`config.mk`:
```
export PLATFORM = ihp-sg13g2
export DESIGN_NAME = dac_wave_driver
export DESIGN_NICKNAME = d
export VERILOG_FILES = /design/src/rtl/dac_wave_driver.sv
export SDC_FILE = /design/constraint.sdc
export NUM_CORES = 1
export LEC_CHECK = 0
export ABC_AREA = 0
export BUFFER_PORTS_ARGS = -buffer_cell sg13g2_buf_1
export CAP_MARGIN = 25
export CELL_PAD_IN_SITES_DETAIL_PLACEMENT = 1
export CELL_PAD_IN_SITES_GLOBAL_PLACEMENT = 1
export CORE_UTILIZATION = 52
export CTS_CLUSTER_SIZE = 5
export DETAILED_ROUTE_END_ITERATION = 10
export GPL_TIMING_DRIVEN = 0
export PLACE_DENSITY = 0.92
export SYNTH_ARGS = -nofsm -noshare
export SYNTH_HDL_FRONTEND = slang
export SYNTH_SLANG_ARGS = --single-unit
```
`constraint.sdc`:
```
create_clock -name Clk -period 3.08 [get_ports Clk]
set_input_delay 0.462 -clock Clk [delete_from_list [all_inputs] [get_ports Clk]]
set_output_delay 0.462 -clock Clk [all_outputs]
set_load 0.005 [all_outputs]
```
`src/rtl/dac_wave_driver.sv`:
```
// Dual-channel periodic waveform generator driving a parallel-input dual DAC bus.
// Define DAC_LDAC_SYNC_EN to add the LOAD state so both channels update together on LDAC.
module dac_wave_driver #(
    parameter int DATA_W   = 8,
    parameter int BASE_DIV = 16,
    parameter int DIV_W    = 16
) (
    input  logic              Clk,
    input  logic              Rst,
    input  logic              En,
    input  logic [1:0]        Fsel,
    input  logic [2:0]        Fr,
    output logic [DATA_W-1:0] DB,
    output logic              CS,
    output logic              WR,
    output logic              AB,
    output logic              LDAC,
    output logic              CLR,
    output logic              PD,
    output logic              Ovr
);

    typedef enum logic [2:0] {
        S_IDLE,
        S_SETUP_A,
        S_STROBE_A,
        S_HOLD_A,
        S_SETUP_B,
        S_STROBE_B,
        S_HOLD_B
`ifdef DAC_LDAC_SYNC_EN
        , S_LOAD
`endif
    } state_t;

    state_t            state_q, state_d;
    logic [DIV_W-1:0]  div_q, div_d, period_m1;
    logic [2:0]        fr_q, fr_d;
    logic [DATA_W:0]   ph_q, ph_d, ph_nxt;
    logic [DATA_W-1:0] db_q, db_d, sampb_q, sampb_d, samp_a, samp_b;
    logic              ab_q, ab_d, ovr_q, ovr_d, pd_q, pd_d, clr_q;
    logic              tick, run_tick;
    logic              cs_c, wr_c, ldac_c;

    function automatic logic [DATA_W-1:0] wave_map(input logic [1:0] sel, input logic [DATA_W:0] p);
        logic [DATA_W-1:0] l;
        logic [DATA_W-1:0] r;
        logic              m;
        l = p[DATA_W-1:0];
        m = p[DATA_W];
        r = '0;
        case (sel)
            2'd0:    r = {DATA_W{m}};
            2'd1:    r = l;
            2'd2:    r = m ? ~l : l;
            default: r[DATA_W-1] = 1'b1;
        endcase
        return r;
    endfunction

    // Fr is only taken at reload, so the running period never changes length mid-count.
    assign period_m1 = (DIV_W'(BASE_DIV) << fr_q) - DIV_W'(1);
    assign tick      = (div_q == period_m1);
    assign run_tick  = tick & En;
    assign ph_nxt    = ph_q + (DATA_W+1)'(1);
    assign samp_a    = wave_map(Fsel, ph_nxt);
    assign samp_b    = wave_map(Fsel, {~ph_nxt[DATA_W], ph_nxt[DATA_W-1:0]});

    always_comb begin
        div_d = tick ? '0 : div_q + DIV_W'(1);
        fr_d  = tick ? Fr : fr_q;
    end

    always_comb begin
        state_d = state_q;
        db_d    = db_q;
        ab_d    = ab_q;
        sampb_d = sampb_q;
        ovr_d   = ovr_q;
        pd_d    = pd_q;
        ph_d    = run_tick ? ph_nxt : ph_q;
        cs_c    = 1'b1;
        wr_c    = 1'b1;
`ifdef DAC_LDAC_SYNC_EN
        ldac_c  = 1'b1;
`else
        ldac_c  = 1'b0;
`endif
        case (state_q)
            S_IDLE: begin
                if (run_tick) begin
                    state_d = S_SETUP_A;
                    db_d    = samp_a;
                    ab_d    = 1'b0;
                    sampb_d = samp_b;
                end
            end
            S_SETUP_A:  begin cs_c = 1'b0; state_d = S_STROBE_A; end
            S_STROBE_A: begin cs_c = 1'b0; wr_c = 1'b0; state_d = S_HOLD_A; end
            S_HOLD_A: begin
                cs_c    = 1'b0;
                state_d = S_SETUP_B;
                db_d    = sampb_q;
                ab_d    = 1'b1;
            end
            S_SETUP_B:  begin cs_c = 1'b0; state_d = S_STROBE_B; end
            S_STROBE_B: begin cs_c = 1'b0; wr_c = 1'b0; state_d = S_HOLD_B; end
`ifdef DAC_LDAC_SYNC_EN
            S_HOLD_B:   begin cs_c = 1'b0; state_d = S_LOAD; end
            S_LOAD:     begin ldac_c = 1'b0; state_d = S_IDLE; end
`else
            S_HOLD_B:   begin cs_c = 1'b0; state_d = S_IDLE; end
`endif
            default:    state_d = S_IDLE;
        endcase
        // A tick landing mid-frame is dropped; the frame in flight keeps its snapshot.
        if (run_tick && (state_q != S_IDLE)) ovr_d = 1'b1;
        if (En) pd_d = 1'b1;
        else if (state_q == S_IDLE) pd_d = 1'b0;
    end

    always_ff @(posedge Clk or posedge Rst) begin
        if (Rst) begin
            state_q <= S_IDLE;
            div_q   <= '0;
            fr_q    <= '0;
            ph_q    <= '0;
            db_q    <= '0;
            sampb_q <= '0;
            ab_q    <= 1'b0;
            ovr_q   <= 1'b0;
            pd_q    <= 1'b1;
            clr_q   <= 1'b0;
        end else begin
            state_q <= state_d;
            div_q   <= div_d;
            fr_q    <= fr_d;
            ph_q    <= ph_d;
            db_q    <= db_d;
            sampb_q <= sampb_d;
            ab_q    <= ab_d;
            ovr_q   <= ovr_d;
            pd_q    <= pd_d;
            clr_q   <= 1'b1;
        end
    end

    assign DB   = db_q;
    assign AB   = ab_q;
    assign CS   = cs_c;
    assign WR   = wr_c;
    assign LDAC = ldac_c;
    assign CLR  = clr_q;
    assign PD   = En | pd_q;
    assign Ovr  = ovr_q;

endmodule

```
# Word-level counts from Yosys, hierarchy flattened
# Index checks and enable logic that the tools add are counted.
dict set report word_totals {
  mem_count 0
  latch_bits 0
  reg_bits 51
  romBits 0
  wordCells 55
  ram_bits 0
  out_inout_bits 15
}
dict set report op_classes {
  n_bitwise 4
  order_cmp 0
  multipliers 0
  mux 17
  shift 1
  reduce_logical 10
  n_div 0
  n_eq_ne 10
  add_sub_neg 3
}
# cell count
set op_table {}
lappend op_table {{7-bit case mux with 3 select lines} 2}
lappend op_table {{8-bit two-way mux} 3}
lappend op_table {{3-bit case mux with 6 select lines} 1}
lappend op_table {{16-bit by 1-bit adder with 16-bit output, second input constant} 1}
lappend op_table {{16-bit == test} 1}
lappend op_table {{16-bit two-way mux} 1}
lappend op_table {{8-bit case mux with 2 select lines} 1}
lappend op_table {{5-bit by 3-bit << shifter with 16-bit output, first input constant} 1}
lappend op_table {{16-bit by 2-bit subtractor with 16-bit output, second input constant} 1}
lappend op_table {{9-bit by 1-bit adder with 9-bit output, second input constant} 1}
lappend op_table {{3-bit == test, second input constant} 3}
lappend op_table {{8-bit NOT} 1}
lappend op_table {{3-bit by 2-bit == test with 1-bit output, second input constant} 2}
lappend op_table {{1-bit case mux with 3 select lines} 2}
lappend op_table {{6-bit OR reduction} 1}
lappend op_table {{1-bit two-way mux} 5}
lappend op_table {{2-bit AND reduction} 2}
lappend op_table {{2-bit nonzero test} 2}
lappend op_table {{3-bit by 1-bit == test with 1-bit output, second input constant} 1}
lappend op_table {{3-bit zero test} 1}
lappend op_table {{3-bit two-way mux} 1}
lappend op_table {{3-bit nonzero test} 1}
lappend op_table {{2-bit by 1-bit == test with 1-bit output, second input constant} 1}
lappend op_table {{2-bit == test, second input constant} 1}
lappend op_table {{other kinds (8)} 8}

# Depth between registers and ports, before layout
# Gate-level depths: netlist of run 1.
dict set report depth {
  depth_word 6
  depth_mapped 9
  mapped_depth_nobuf 6
}

# Worst setup path after synthesis of run 1
# OpenSTA, ideal clock, no wires.
dict set report synth_timing {
  kind {input to register}
  startpoint {input port En}
  endpoint {register db_q[0], in the netlist DB[0]}
  slack_ns 1.780
  arrival_ns 1.162
  required_ns 2.942
  cell_stages 6
  setup_ns 0.138
  n_path_buf 3
  path_cell_list {buf_1 > and2_1 > nand4_1 > buf_4 > buf_2 > a221oi_1}
}
dict set report synth_via {
  elab_chain_len 3
}
# item line_no
set synth_lines {}
lappend synth_lines {{start, declared} 10} ;# input logic En,
lappend synth_lines {{1-bit AND} 64} ;# assign run_tick = tick & En;
lappend synth_lines {{2-bit != test (no source line)} -}
lappend synth_lines {{2-bit AND reduction (no source line)} -}
lappend synth_lines {{end signal, assigned} 128} ;# db_q <= '0;
lappend synth_lines {{end signal, assigned} 139} ;# db_q <= db_d;
lappend synth_lines {{end, declared} 40} ;# logic [DATA_W-1:0] db_q, db_d, sampb_q, sampb_d, samp_a, samp_b;
# No other way between the ends.
# A chain may end at the register's enable or synchronous reset.

# Worst setup path in the final report of run 1
dict set report layout_timing {
  startpoint {register ph_q[0]}
  endpoint {register sampb_q[4]}
}
dict set report layout_via {
  elab_chain_len 4
  word_cells_on_any_way 5
  cone_classes {add/sub (1); mux (2); bitwise (2)}
}
# item line_no
set layout_lines {}
lappend layout_lines {{start, declared} 39} ;# logic [DATA_W:0] ph_q, ph_d, ph_nxt;
lappend layout_lines {{start signal, assigned} 138} ;# ph_q <= ph_d;
lappend layout_lines {{9-bit by 1-bit adder with 9-bit output (*)} 65} ;# assign ph_nxt = ph_q + (DATA_W+1)'(1);
lappend layout_lines {{8-bit NOT} 55} ;# 2'd2: r = m ? ~l : l;
lappend layout_lines {{8-bit two-way mux} 55}
lappend layout_lines {{7-bit case mux with 3 select lines (*)} 52} ;# case (sel)
lappend layout_lines {{end signal, assigned} 140} ;# sampb_q <= sampb_d;
lappend layout_lines {{end, declared} 40}
# Every way passes the cells marked *; elsewhere a longest branch is shown, timed or not.

==> results of run 1 <==
critical path, stage by stage, from the launching register on:
cell and delay [ns]:
dfrbpq_1 0.20, buf_8 0.08, buf_1 0.17, and4_1 0.22, buf_8 0.09, buf_1 0.17
nand3_1 0.22, a21oi_2 0.15, xnor2_1 0.23, mux2_1 0.17, mux2_1 0.10
report_power, final:
| group | switching [mW] | total (mW) | internal, mW |
|---|---|---|---|
| Sequential | 0.000320 | 0.877 | 0.877 |
| Combinational | 0.0254 | 0.0369 | 0.0115 |
| Clock | 0.153 | 0.266 | 0.113 |
| Total | 0.179 | 1.18 | 1.00 |
stage by stage:
stage / hold WS (ns) / util / std cells / setup WS (ns) / instance area (µm²)
2_1_floorplan: 0.259 / - / 328 / 1.52 / 5440
5_1_grt: 0.312 / 0.592 / 387 / 1.01 / 5920
3_5_place_dp: 0.276 / 0.576 / 373 / 1.17 / 5760
6_report: 0.294 / 0.592 / 387 / 1.17 / 5920
3_3_place_gp: 0.268 / 0.558 / 347 / 1.14 / 5580
4_1_cts: 0.294 / 0.592 / 387 / 1.18 / 5920
kinds of logic after synthesis:
family | count (synthesis)
DFF | 51
other | 2
muxes | 15
xor gates and xnor gates | 36
AOI/OAI and AO/OA | 62
buffers and inverters | 34
and+or+nand+nor | 128
registers in the layout (all words and copies together) (netlist names), 3 cells and up:
| name | cells |
|---|---|
| div_q | 16 |
| ph_q | 9 |
| DB | 8 |
| sampb_q | 8 |
| fr_q | 3 |
| state_q | 3 |
final timing paths:
kind | startpoint | to | slack (ns)
max in group asynchronous | Rst | DB[1]$_DFFE_PP0P_ | 2.13
worst min-delay path | div_q[15]$_DFF_PP0_ | div_q[15]$_DFF_PP0_ | 0.29
min in group asynchronous | Rst | ph_q[7]$_DFFE_PP0P_ | 0.63
worst max register to register | ph_q[0]$_DFFE_PP0P_ | sampb_q[4]$_DFFE_PP0P_ | 1.17
worst max-delay path | ph_q[0]$_DFFE_PP0P_ | sampb_q[4]$_DFFE_PP0P_ | 1.17
worst min register to register | div_q[15]$_DFF_PP0_ | div_q[15]$_DFF_PP0_ | 0.29
placed cells by master (no fill, tap or decap), drive strengths merged, types with 11 or more instances in the layout:
cell type	instances
buf	75
dfrbpq	51
xnor2	29
nand2	27
o21ai	23
nor2	20
inv	18
and2	16
nand3	14
mux2	14
a21oi	14
a22oi	13
nor2b	11
metal layers:
layer / routed length (µm) / global-route usage / vias up
Metal3: 4630 / 0.119 / 42
Metal4: 328 / 0 / 0
Metal1: - / - / 1285
Metal2: 5520 / 0.209 / 1149
Metal5: 0 / 0 / -
layout make-up:
class                   count  share of cell area
clock inverters             5             0.00460
plain buffers              21              0.0401
clock buffers               9              0.0221
repair buffers             45              0.0551
tie cells                   2             0.00245
inverters                  13              0.0123
flip-flops and latches     51               0.422
multi-input cells         241               0.441
==> key figures, run 1 <==
Setup path
  • Classification of the worst setup path: reg2reg
  • Critical Path Start Type: flop
  • Crit path DAT: around 2.0 ns
  • Length in cells of the worst reg-to-reg path: 10
  • Max FO, Critical Path: 8
  • Element type at the critical path end: flop
  • Required time worst endpoint: 3.20 ns

Timing
  • Max-fanout violation count: 0
  • Number of setup violations in the final report: 0
  • Final hold violation count: 0
  • Clock skew after layout: 0.00552 ns
  • Sum of negative setup slack: 0 ns
  • Slew Limit Fails: 0
  • Min Clock Period, post-route: 1.91 ns
  • Unrepaired setup endpoints after global routing: no
  • Max-slew headroom at the worst pin: 0.887
  • Period utilisation layout: 0.619
  • Slew @ Worst Pin: 0.284 ns
  • Max Clk Rate: 524 MHz

Layout
  • Combined area of the multi-input logic cells: between 2000 and 3000 µm²
  • Proportion of layout cells with a drive suffix above 1: 0.0620
  • Area grow syn2layout: 8.91%
  • Sequential Area: 2500 µm²
  • ANT cells: 0
  • Fillers: about 700
  • Nets: 392

Logic synthesis
  • Net Count, Synth: 336
  • Synthesized netlist cell count: between 300 and 400
  • Yosys reg bits: 51
  • Share of cell area taken by muxes after synthesis: 0.0537
  • Count of distinct cell types in the synthesized netlist: 33
  • Most frequent cells after synthesis: dfrbpq_1, xnor2_1, nand2_1
  • Complex-gate fraction of the synthesized area: 0.119
  • Ys flop type: dfrbpq_1
  • Synth top area share: 0.460
  • Synthesized-area fraction occupied by xor and xnor cells: 0.0961
  • Library cell with the highest instance count after synthesis: dfrbpq_1
  • Post-synthesis sequential area ratio: 0.460
  • Area contributors post-synth: dfrbpq_1, xnor2_1, mux2_1
  • Syn Area/Cell: about 17 µm²
  • Biggest area consumer among synthesized cells: dfrbpq_1
  • Main combinational cell family by area after synthesis: simple AND/OR/NAND/NOR gates
  • Count of warnings emitted by yosys: 1
  • Post-synthesis cell area: 5440 µm²
  • Share of synthesized cell area in and, or, nand and nor gates: 0.212

Floorplan
  • Height of the die: 137 µm
  • Horizontal die dimension: 137 µm
  • Core area: 10000 µm²
  • Area of the die: 18800 µm²
  • Number of placement rows: 26
  • Tapcells: 0
  • Initial core utilization: 0.544
  • Count of pins on the block boundary: 23

Clocking
  • # resized after CTS: 0
  • Max Root-Sink Buffers: 2
  • Clock latency at the later pin of the worst-skew pair: 0.24 ns
  • Clock input transition at the sequential cells of the worst setup and hold paths: around 0.050 ns
  • CTS tree: done
  • Number of buffers created by CTS: 9
  • # H-tree levels: 3
  • # clock sinks: 51
  • Clock root buffer: buf_4
  • Hold buffer count at CTS: 0
  • Buffer count from post-CTS setup fixing: 0

Route
  • Post-route DRC violation count: 0
  • Wire per inst: 27.1 µm
  • Routed Antenna Nets: 0
  • DR vias/cell: 6.40
  • Count of vias placed by the detailed router: 2476
  • TritonRoute pass-1 iters: 4
  • Final WL: 10500 µm
  • Iter 0 DRT Violations: 120

Place
  • Half-perimeter wire length after placement: approximately 8000 µm
  • Final estimated routing congestion in global placement: slightly below 0.5
  • Quantity of I/O buffers inserted on ports: 19

Worst hold path
  • Worst Hold Path Cells: 1
  • Hold crit path type: reg2reg

Global route
  • First-pass GRT wire length: 17200 µm
  • Antenna violations before repair: 0
  • Via count of the first global-routing pass: 2659
  • Largest net degree at the start of global routing: 9
  • GRT Util Overall: 0.0791
  • Total gr overflow: 0

Power
  • Power density of the placed cells: 199 nW/µm²
  • Peak supply drop: 0.00169 V
  • Leakage Power: ~240 nW
  • Power, Total: ~1.2 mW

Outcome
  • Run status: finished, final reports clean

Flow run
  • Number of violations of the max-capacitance limit: 0
Note: power is estimated with default switching activity, not from simulation.
==> run 2: changes to the inputs <==
- CORE_UTILIZATION: 52 -> 49
- PLACE_DENSITY: 0.92 -> 0.88
- clock period: 3.08 -> 2 ns (I/O delays scaled with it)
==> run 2 against run 1 <==
Register-to-register slack got worse by 0.98 ns. Design area increased by 0.77%. Count of clock-buffer cells in the layout is the same. Wire length increased by 4.0%. Die area rose by 4.5%. Utilization decreased by 3.3 points. Flip-flop and latch count is the same. Non-clock buffer count is 5 higher. Sequential power increased by 54%. Hold slack got worse by 0.073 ns. Critical endpoint is now sampb_q[0]$_DFFE_PP0P_. Largest power group unchanged. Highest routed layer unchanged.
==> key figures, run 2 (same netlist as run 1, synthesis figures left out) <==
Layout
  • Fraction of the core area covered by cells at the end of the flow: 0.559 (-0.0334)
  • Area grow syn2layout: 9.74%
  • Sequential Area: 2500 µm² (unchanged)
  • Largest register FFs: 16 (unchanged)
  • ANT cells: 0 (unchanged)
  • Most common cell after layout, fill and taps aside: buf_1
  • Largest registers in the final layout: div_q (16), ph_q (9)
  • Most used cells in the layout excluding fill and tap cells: buf_1, dfrbpq_1, xnor2_1
  • Proportion of layout cells with a drive suffix above 1: 0.0740 (+0.0120)
  • Nets: 397 (+1.3%)
  • Fillers: 734 (+4.4%)
  • Combined area of the multi-input logic cells: 2620 µm² (about the same)
  • Reg with most FFs: div_q

Timing
  • Period utilisation layout: 0.904 (+0.285)
  • Clock skew after layout: 0.00836 ns (+0.00283 ns)
  • Max Clk Rate: 553 MHz (+5.5%)
  • Min Clock Period, post-route: 1.81 ns (-0.0996 ns)
  • Max-slew headroom at the worst pin: 0.888 (+0.00152)
  • Slew @ Worst Pin: 0.280 ns (-0.00380 ns)
  • Unrepaired setup endpoints after global routing: no
  • Final hold violation count: 0 (unchanged)
  • Max-fanout violation count: 0 (unchanged)
  • Number of setup violations in the final report: 0 (unchanged)
  • Sum of negative setup slack: 0 ns (unchanged)
  • Slew Limit Fails: 0 (unchanged)
  • Smallest setup slack after layout: 0.192 ns (-0.980 ns)

Clocking
  • Clock input transition at the sequential cells of the worst setup and hold paths: 0.06 ns (about the same)
  • # H-tree levels: 3 (unchanged)
  • # clock sinks: 51 (unchanged)
  • Clock latency at the later pin of the worst-skew pair: 0.24 ns (about the same)
  • Max Root-Sink Buffers: 2 (unchanged)
  • CTS tree: done
  • Clock root buffer: buf_4
  • Number of buffers created by CTS: 9 (unchanged)

Global route
  • Via count of the first global-routing pass: 2716 (+2.1%)
  • Antenna violations before repair: 0 (unchanged)
  • Total gr overflow: 0 (unchanged)
  • First-pass GRT wire length: 18000 µm (+4.6%)
  • Largest net degree at the start of global routing: 9 (unchanged)
  • GRT Util Overall: 0.0800 (+0.000826)

Place
  • Placement-stage worst setup slack: 0.0996 ns (-1.07 ns)
  • Quantity of I/O buffers inserted on ports: 19 (unchanged)
  • Half-perimeter wire length after placement: 8410 µm (+5.5%)
  • Final estimated routing congestion in global placement: 0.479 (-0.33%)

Worst hold path
  • Hold Crit Endpoint: fr_q[1]$_DFFE_PP0P_
  • Hold_sp: Fr[1]
  • Worst Hold Path Cells: 3 (+2)
  • Hold crit path type: in2reg

Power
  • Leakage Power: 283 nW (+19%)
  • Peak supply drop: 0.00312 V (+85%)
  • Power density of the placed cells: 305 nW/µm² (+53%)

Floorplan
  • Core area: 10700 µm² (+6.8%)
  • Area of the die: 19700 µm² (+4.5%)
  • Height of the die: 140 µm (+2.2%)
  • Count of pins on the block boundary: 23 (unchanged)
  • Horizontal die dimension: 140 µm (+2.2%)
  • Number of placement rows: 27 (+3.8%)
  • Tapcells: 0 (unchanged)
  • Initial core utilization: 0.509 (-0.0345)

Flow run
  • Number of violations of the max-capacitance limit: 0 (unchanged)

Outcome
  • Run status: finished, final reports clean

Route
  • TritonRoute pass-1 iters: 4 (unchanged)
  • Count of vias placed by the detailed router: 2585 (+4.4%)
  • Wire per inst: 27.8 µm (+2.7%)
  • Routed Antenna Nets: 0 (unchanged)
  • Post-route DRC violation count: 0 (unchanged)
  • Iter 0 DRT Violations: 229 (+91%)
  • DR vias/cell: 6.59 (+3.1%)
  • Final WL: 10900 µm (+4.0%)

Setup path
  • Reg-to-reg setup timing slack: 0.19 ns (-0.98 ns)
  • Required time worst endpoint: 2.12 ns (-1.08 ns)
  • Crit Reg-Reg Startpoint: ph_q[0]$_DFFE_PP0P_
  • Critical Path Start Type: flop
  • Length in cells of the worst reg-to-reg path: 12 (+2)
  • Classification of the worst setup path: reg2reg
  • Worst r2r dst: sampb_q[0]$_DFFE_PP0P_
  • Crit path DAT: 1.93 ns (-0.10 ns)
  • Element type at the critical path end: flop
  • Launch point of the critical path: ph_q[0]$_DFFE_PP0P_
  • Max FO, Critical Path: 8 (unchanged)
==> run 2: cell count changes in the layout (fill, tap and decap cells not counted), sizes merged <==
cell | previous run | this run
buf | 75 | 80
==> run 2: worst max path at each step <==
stage                                        end  depth (start not counted)  slack (ns)
after floorplan                   AB$_DFFE_PP0P_                          1        0.60
after CTS                 sampb_q[4]$_DFFE_PP0P_                         10        0.06
after global placement         DB[5]$_DFFE_PP0P_                          2        0.20
after detailed placement  sampb_q[4]$_DFFE_PP0P_                         10         0.1
final                     sampb_q[0]$_DFFE_PP0P_                         12        0.19
after global routing           DB[2]$_DFFE_PP0P_                         12        0.01
==> run 2: report_power, final <==
part           internal, mW  switching [mW]  total [mW]
clock network         0.174           0.235       0.408
logic                0.0187          0.0408      0.0596
registers              1.35        0.000495        1.35
total                  1.54           0.276        1.82
==> run 2: final cells by class <==
cell class | count | area share
plain buffers | 21 | 0.0398
clock buffers | 9 | 0.0219
clock inverters | 5 | 0.00456
inverters | 13 | 0.0122
multi-input cells | 241 | 0.438
flip-flops and latches | 51 | 0.419
tie cells | 2 | 0.00243
repair buffers | 50 | 0.0620
==> run 2: per-layer routing <==
metal	GRT usage	routed length, µm	vias to the layer above
Metal5	0	0	-
Metal4	0.000947	228	0
Metal3	0.114	4550	49
Metal2	0.217	6120	1237
Metal1	-	-	1299
==> run 2: worst max-delay path, stage by stage, from the launching register on <==
cell	delay (ns)
dfrbpq_1	0.20
buf_8	0.08
buf_1	0.16
and4_1	0.22
buf_8	0.09
buf_2	0.13
nand3_1	0.12
buf_1	0.11
a21oi_2	0.11
xnor2_1	0.14
buf_2	0.13
mux2_1	0.10
mux2_1	0.09
==> run 2: through the flow <==
stage                     power, mW  instances  instance area, µm²  hold WS (ns)
after floorplan                1.41        328                5440         0.259
after global placement         1.42        347                5580         0.269
after detailed placement       1.43        374                5770         0.277
after CTS                      1.83        388                5930         0.210
after global routing           1.87        392                5970         0.213
final                          1.82        392                5970         0.221
==> run 2: repair_timing <==
action,4_1_cts,5_1_grt
setup buffers,0,4
hold buffers,0,0
gates resized for setup,0,4
setup endpoints to repair,0,20
==> run 3: changes to the inputs <==
--- a/config.mk
+++ b/config.mk
@@ -11,4 +11,5 @@
 export CELL_PAD_IN_SITES_DETAIL_PLACEMENT = 1
 export CELL_PAD_IN_SITES_GLOBAL_PLACEMENT = 1
+export CORE_ASPECT_RATIO = 0.8
 export CORE_UTILIZATION = 49
 export CTS_CLUSTER_SIZE = 5
==> constraint.sdc (replaced) <==
create_clock -name Clk -period 2 [get_ports Clk]
set_input_delay 0.3 -clock Clk [delete_from_list [all_inputs] [get_ports Clk]]
set_output_delay 0.3 -clock Clk [all_outputs]
set_load 0.01 [all_outputs]
==> run 3 against run 2 <==
Maximum frequency shrank 4.8%. Die area rose by 0.23%. Non-clock buffer count shrank 4. Critical endpoint is now sampb_q[3]$_DFFE_PP0P_. Highest routed layer unchanged.
==> key figures, run 3 (same netlist as run 1, synthesis figures left out) <==
Timing
  • Number of setup violations in the final report: 0 (unchanged)
  • Slew @ Worst Pin: 0.297 ns (+0.0162 ns)
  • Sum of negative setup slack: 0 ns (unchanged)
  • Min Clock Period, post-route: 1.90 ns (+0.0908 ns)
  • Max-slew headroom at the worst pin: 0.882 (-0.00646)
  • Clock skew after layout: 0.0108 ns (+0.00249 ns)
  • Period utilisation layout: 0.949 (+0.0454)
  • Max Clk Rate: 527 MHz (-4.8%)
  • Final hold violation count: 0 (unchanged)
  • Smallest setup slack after layout: 0.101 ns (-0.0908 ns)
  • Slew Limit Fails: 0 (unchanged)
  • Max-fanout violation count: 0 (unchanged)

Layout
  • Largest registers in the final layout: div_q (16), ph_q (9)
  • Largest register FFs: 16 (unchanged)
  • Post-route cell area: 5930 µm² (-0.55%)
  • Fraction of the core area covered by cells at the end of the flow: 0.559 (about the same)
  • Reg with most FFs: div_q
  • Combined area of the multi-input logic cells: 2610 µm² (about the same)
  • Most used cells in the layout excluding fill and tap cells: buf_1, dfrbpq_1, xnor2_1
  • Area grow syn2layout: 9.14%
  • Nets: 393 (-1.0%)
  • Most common cell after layout, fill and taps aside: buf_1
  • Proportion of layout cells with a drive suffix above 1: 0.0696 (-0.00439)
  • Sequential Area: 2500 µm² (unchanged)
  • ANT cells: 0 (unchanged)
  • Fillers: 714 (-2.7%)

Clocking
  • Clock input transition at the sequential cells of the worst setup and hold paths: 0.05 ns (about the same)
  • Clock latency at the later pin of the worst-skew pair: 0.24 ns (about the same)
  • Number of buffers created by CTS: 9 (unchanged)
  • CTS tree: done
  • # clock sinks: 51 (unchanged)
  • Hold buffer count at CTS: 0 (unchanged)
  • Max Root-Sink Buffers: 2 (unchanged)
  • # H-tree levels: 3 (unchanged)
  • Clock root buffer: buf_4

Outcome
  • Run status: finished, final reports clean

Power
  • Leakage Power: 283 nW (about the same)
  • Power density of the placed cells: 306 nW/µm² (+0.38%)
  • Peak supply drop: 0.00436 V (+40%)

Setup path
  • Reg-to-reg setup timing slack: 0.10 ns (-0.09 ns)
  • Crit Reg-Reg Startpoint: ph_q[0]$_DFFE_PP0P_
  • Max FO, Critical Path: 8 (unchanged)
  • Worst r2r dst: sampb_q[3]$_DFFE_PP0P_
  • Element type at the critical path end: flop
  • Classification of the worst setup path: reg2reg
  • Critical Path Start Type: flop
  • Required time worst endpoint: 2.12 ns (about the same)
  • Launch point of the critical path: ph_q[0]$_DFFE_PP0P_
  • Length in cells of the worst reg-to-reg path: 11 (-1)
  • Crit path DAT: 2.02 ns (+0.09 ns)

Place
  • Final estimated routing congestion in global placement: 0.457 (-4.7%)
  • Standard cell area after detailed placement: 5760 µm² (-0.25%)
  • Quantity of I/O buffers inserted on ports: 19 (unchanged)
  • Half-perimeter wire length after placement: 8220 µm (-2.4%)
  • Placement-stage worst setup slack: 0.142 ns (+0.0429 ns)

Floorplan
  • Number of placement rows: 24 (-11%)
  • Core area: 10600 µm² (-0.51%)
  • Tapcells: 0 (unchanged)
  • Height of the die: 129 µm (-7.9%)
  • Initial core utilization: 0.512 (+0.00261)
  • Area of the die: 19700 µm² (+0.23%)
  • Count of pins on the block boundary: 23 (unchanged)
  • Horizontal die dimension: 153 µm (+8.9%)

Global route
  • Total gr overflow: 0 (unchanged)
  • Antenna violations before repair: 0 (unchanged)
  • Via count of the first global-routing pass: 2612 (-3.8%)
  • GRT Util Overall: 0.0776 (-0.00232)
  • First-pass GRT wire length: 17400 µm (-3.5%)
  • Largest net degree at the start of global routing: 9 (unchanged)

Route
  • Iter 0 DRT Violations: 88 (-62%)
  • Count of vias placed by the detailed router: 2517 (-2.6%)
  • Wire per inst: 27.8 µm (about the same)
  • Post-route DRC violation count: 0 (unchanged)
  • Routed Antenna Nets: 0 (unchanged)
  • TritonRoute pass-1 iters: 4 (unchanged)
  • Final WL: 10800 µm (-1.1%)
  • DR vias/cell: 6.49 (-1.6%)

Worst hold path
  • Hold Crit Endpoint: fr_q[0]$_DFFE_PP0P_
  • Hold_sp: Fr[0]
  • Worst Hold Path Cells: 3 (unchanged)
  • Hold crit path type: in2reg

Flow run
  • Number of violations of the max-capacitance limit: 0 (unchanged)
[run 3: cell types whose count changed in the layout (fill, tap and decap cells not counted), sizes merged]
cell  delta
buf      -4
[run 3: cell type report]
cell class / count / share of cell area
multi-input combinational: 241 / 0.441
clock buffer: 9 / 0.0220
clock inverter: 5 / 0.00459
inverter: 13 / 0.0122
buffer: 21 / 0.0400
tie: 2 / 0.00245
sequential: 51 / 0.421
timing repair buffer: 46 / 0.0572
[run 3: through the flow]
step | total power [mW] | std cells | hold WS (ns)
floorplan | 1.41 | 328 | 0.259
global placement | 1.42 | 347 | 0.268
detailed placement | 1.43 | 372 | 0.276
CTS | 1.82 | 386 | 0.206
global route | 1.87 | 388 | 0.207
finish | 1.82 | 388 | 0.216
[run 3: worst max-delay path: stages, from the launching register on]
cell and delay (ns):
dfrbpq_1 0.20, buf_8 0.08, buf_1 0.17, and4_1 0.21
buf_8 0.09, buf_1 0.17, nand3_1 0.23, a21oi_2 0.17
xnor2_1 0.14, buf_2 0.11, mux2_1 0.12, mux2_1 0.11
[run 3: worst max path at each step]
stage / endpoint / depth (start not counted)
finish: sampb_q[3]$_DFFE_PP0P_ / 11
global route: sampb_q[3]$_DFFE_PP0P_ / 11
CTS: sampb_q[4]$_DFFE_PP0P_ / 10
global placement: sampb_q[1]$_DFFE_PP0P_ / 2
floorplan: AB$_DFFE_PP0P_ / 1
detailed placement: sampb_q[4]$_DFFE_PP0P_ / 10
[run 3: power by group]
group	switching (mW)	internal, mW
logic	0.0407	0.0181
registers	0.000407	1.35
clock network	0.232	0.174
total	0.273	1.54
[run 3: what timing repair did]
action | 4_1_cts | 5_1_grt
resized for setup | 0 | 2
setup buffers | 0 | 2
endpoints found under the setup margin | 0 | 14
[run 3: layer usage]
layer	vias to the layer above	track usage	share of wire	routed length, µm
Metal1	1284	-	-	-
Metal2	1181	0.211	0.54	5850
Metal3	52	0.114	0.43	4680
Metal4	0	0	0.024	259
Metal5	-	0	0	0
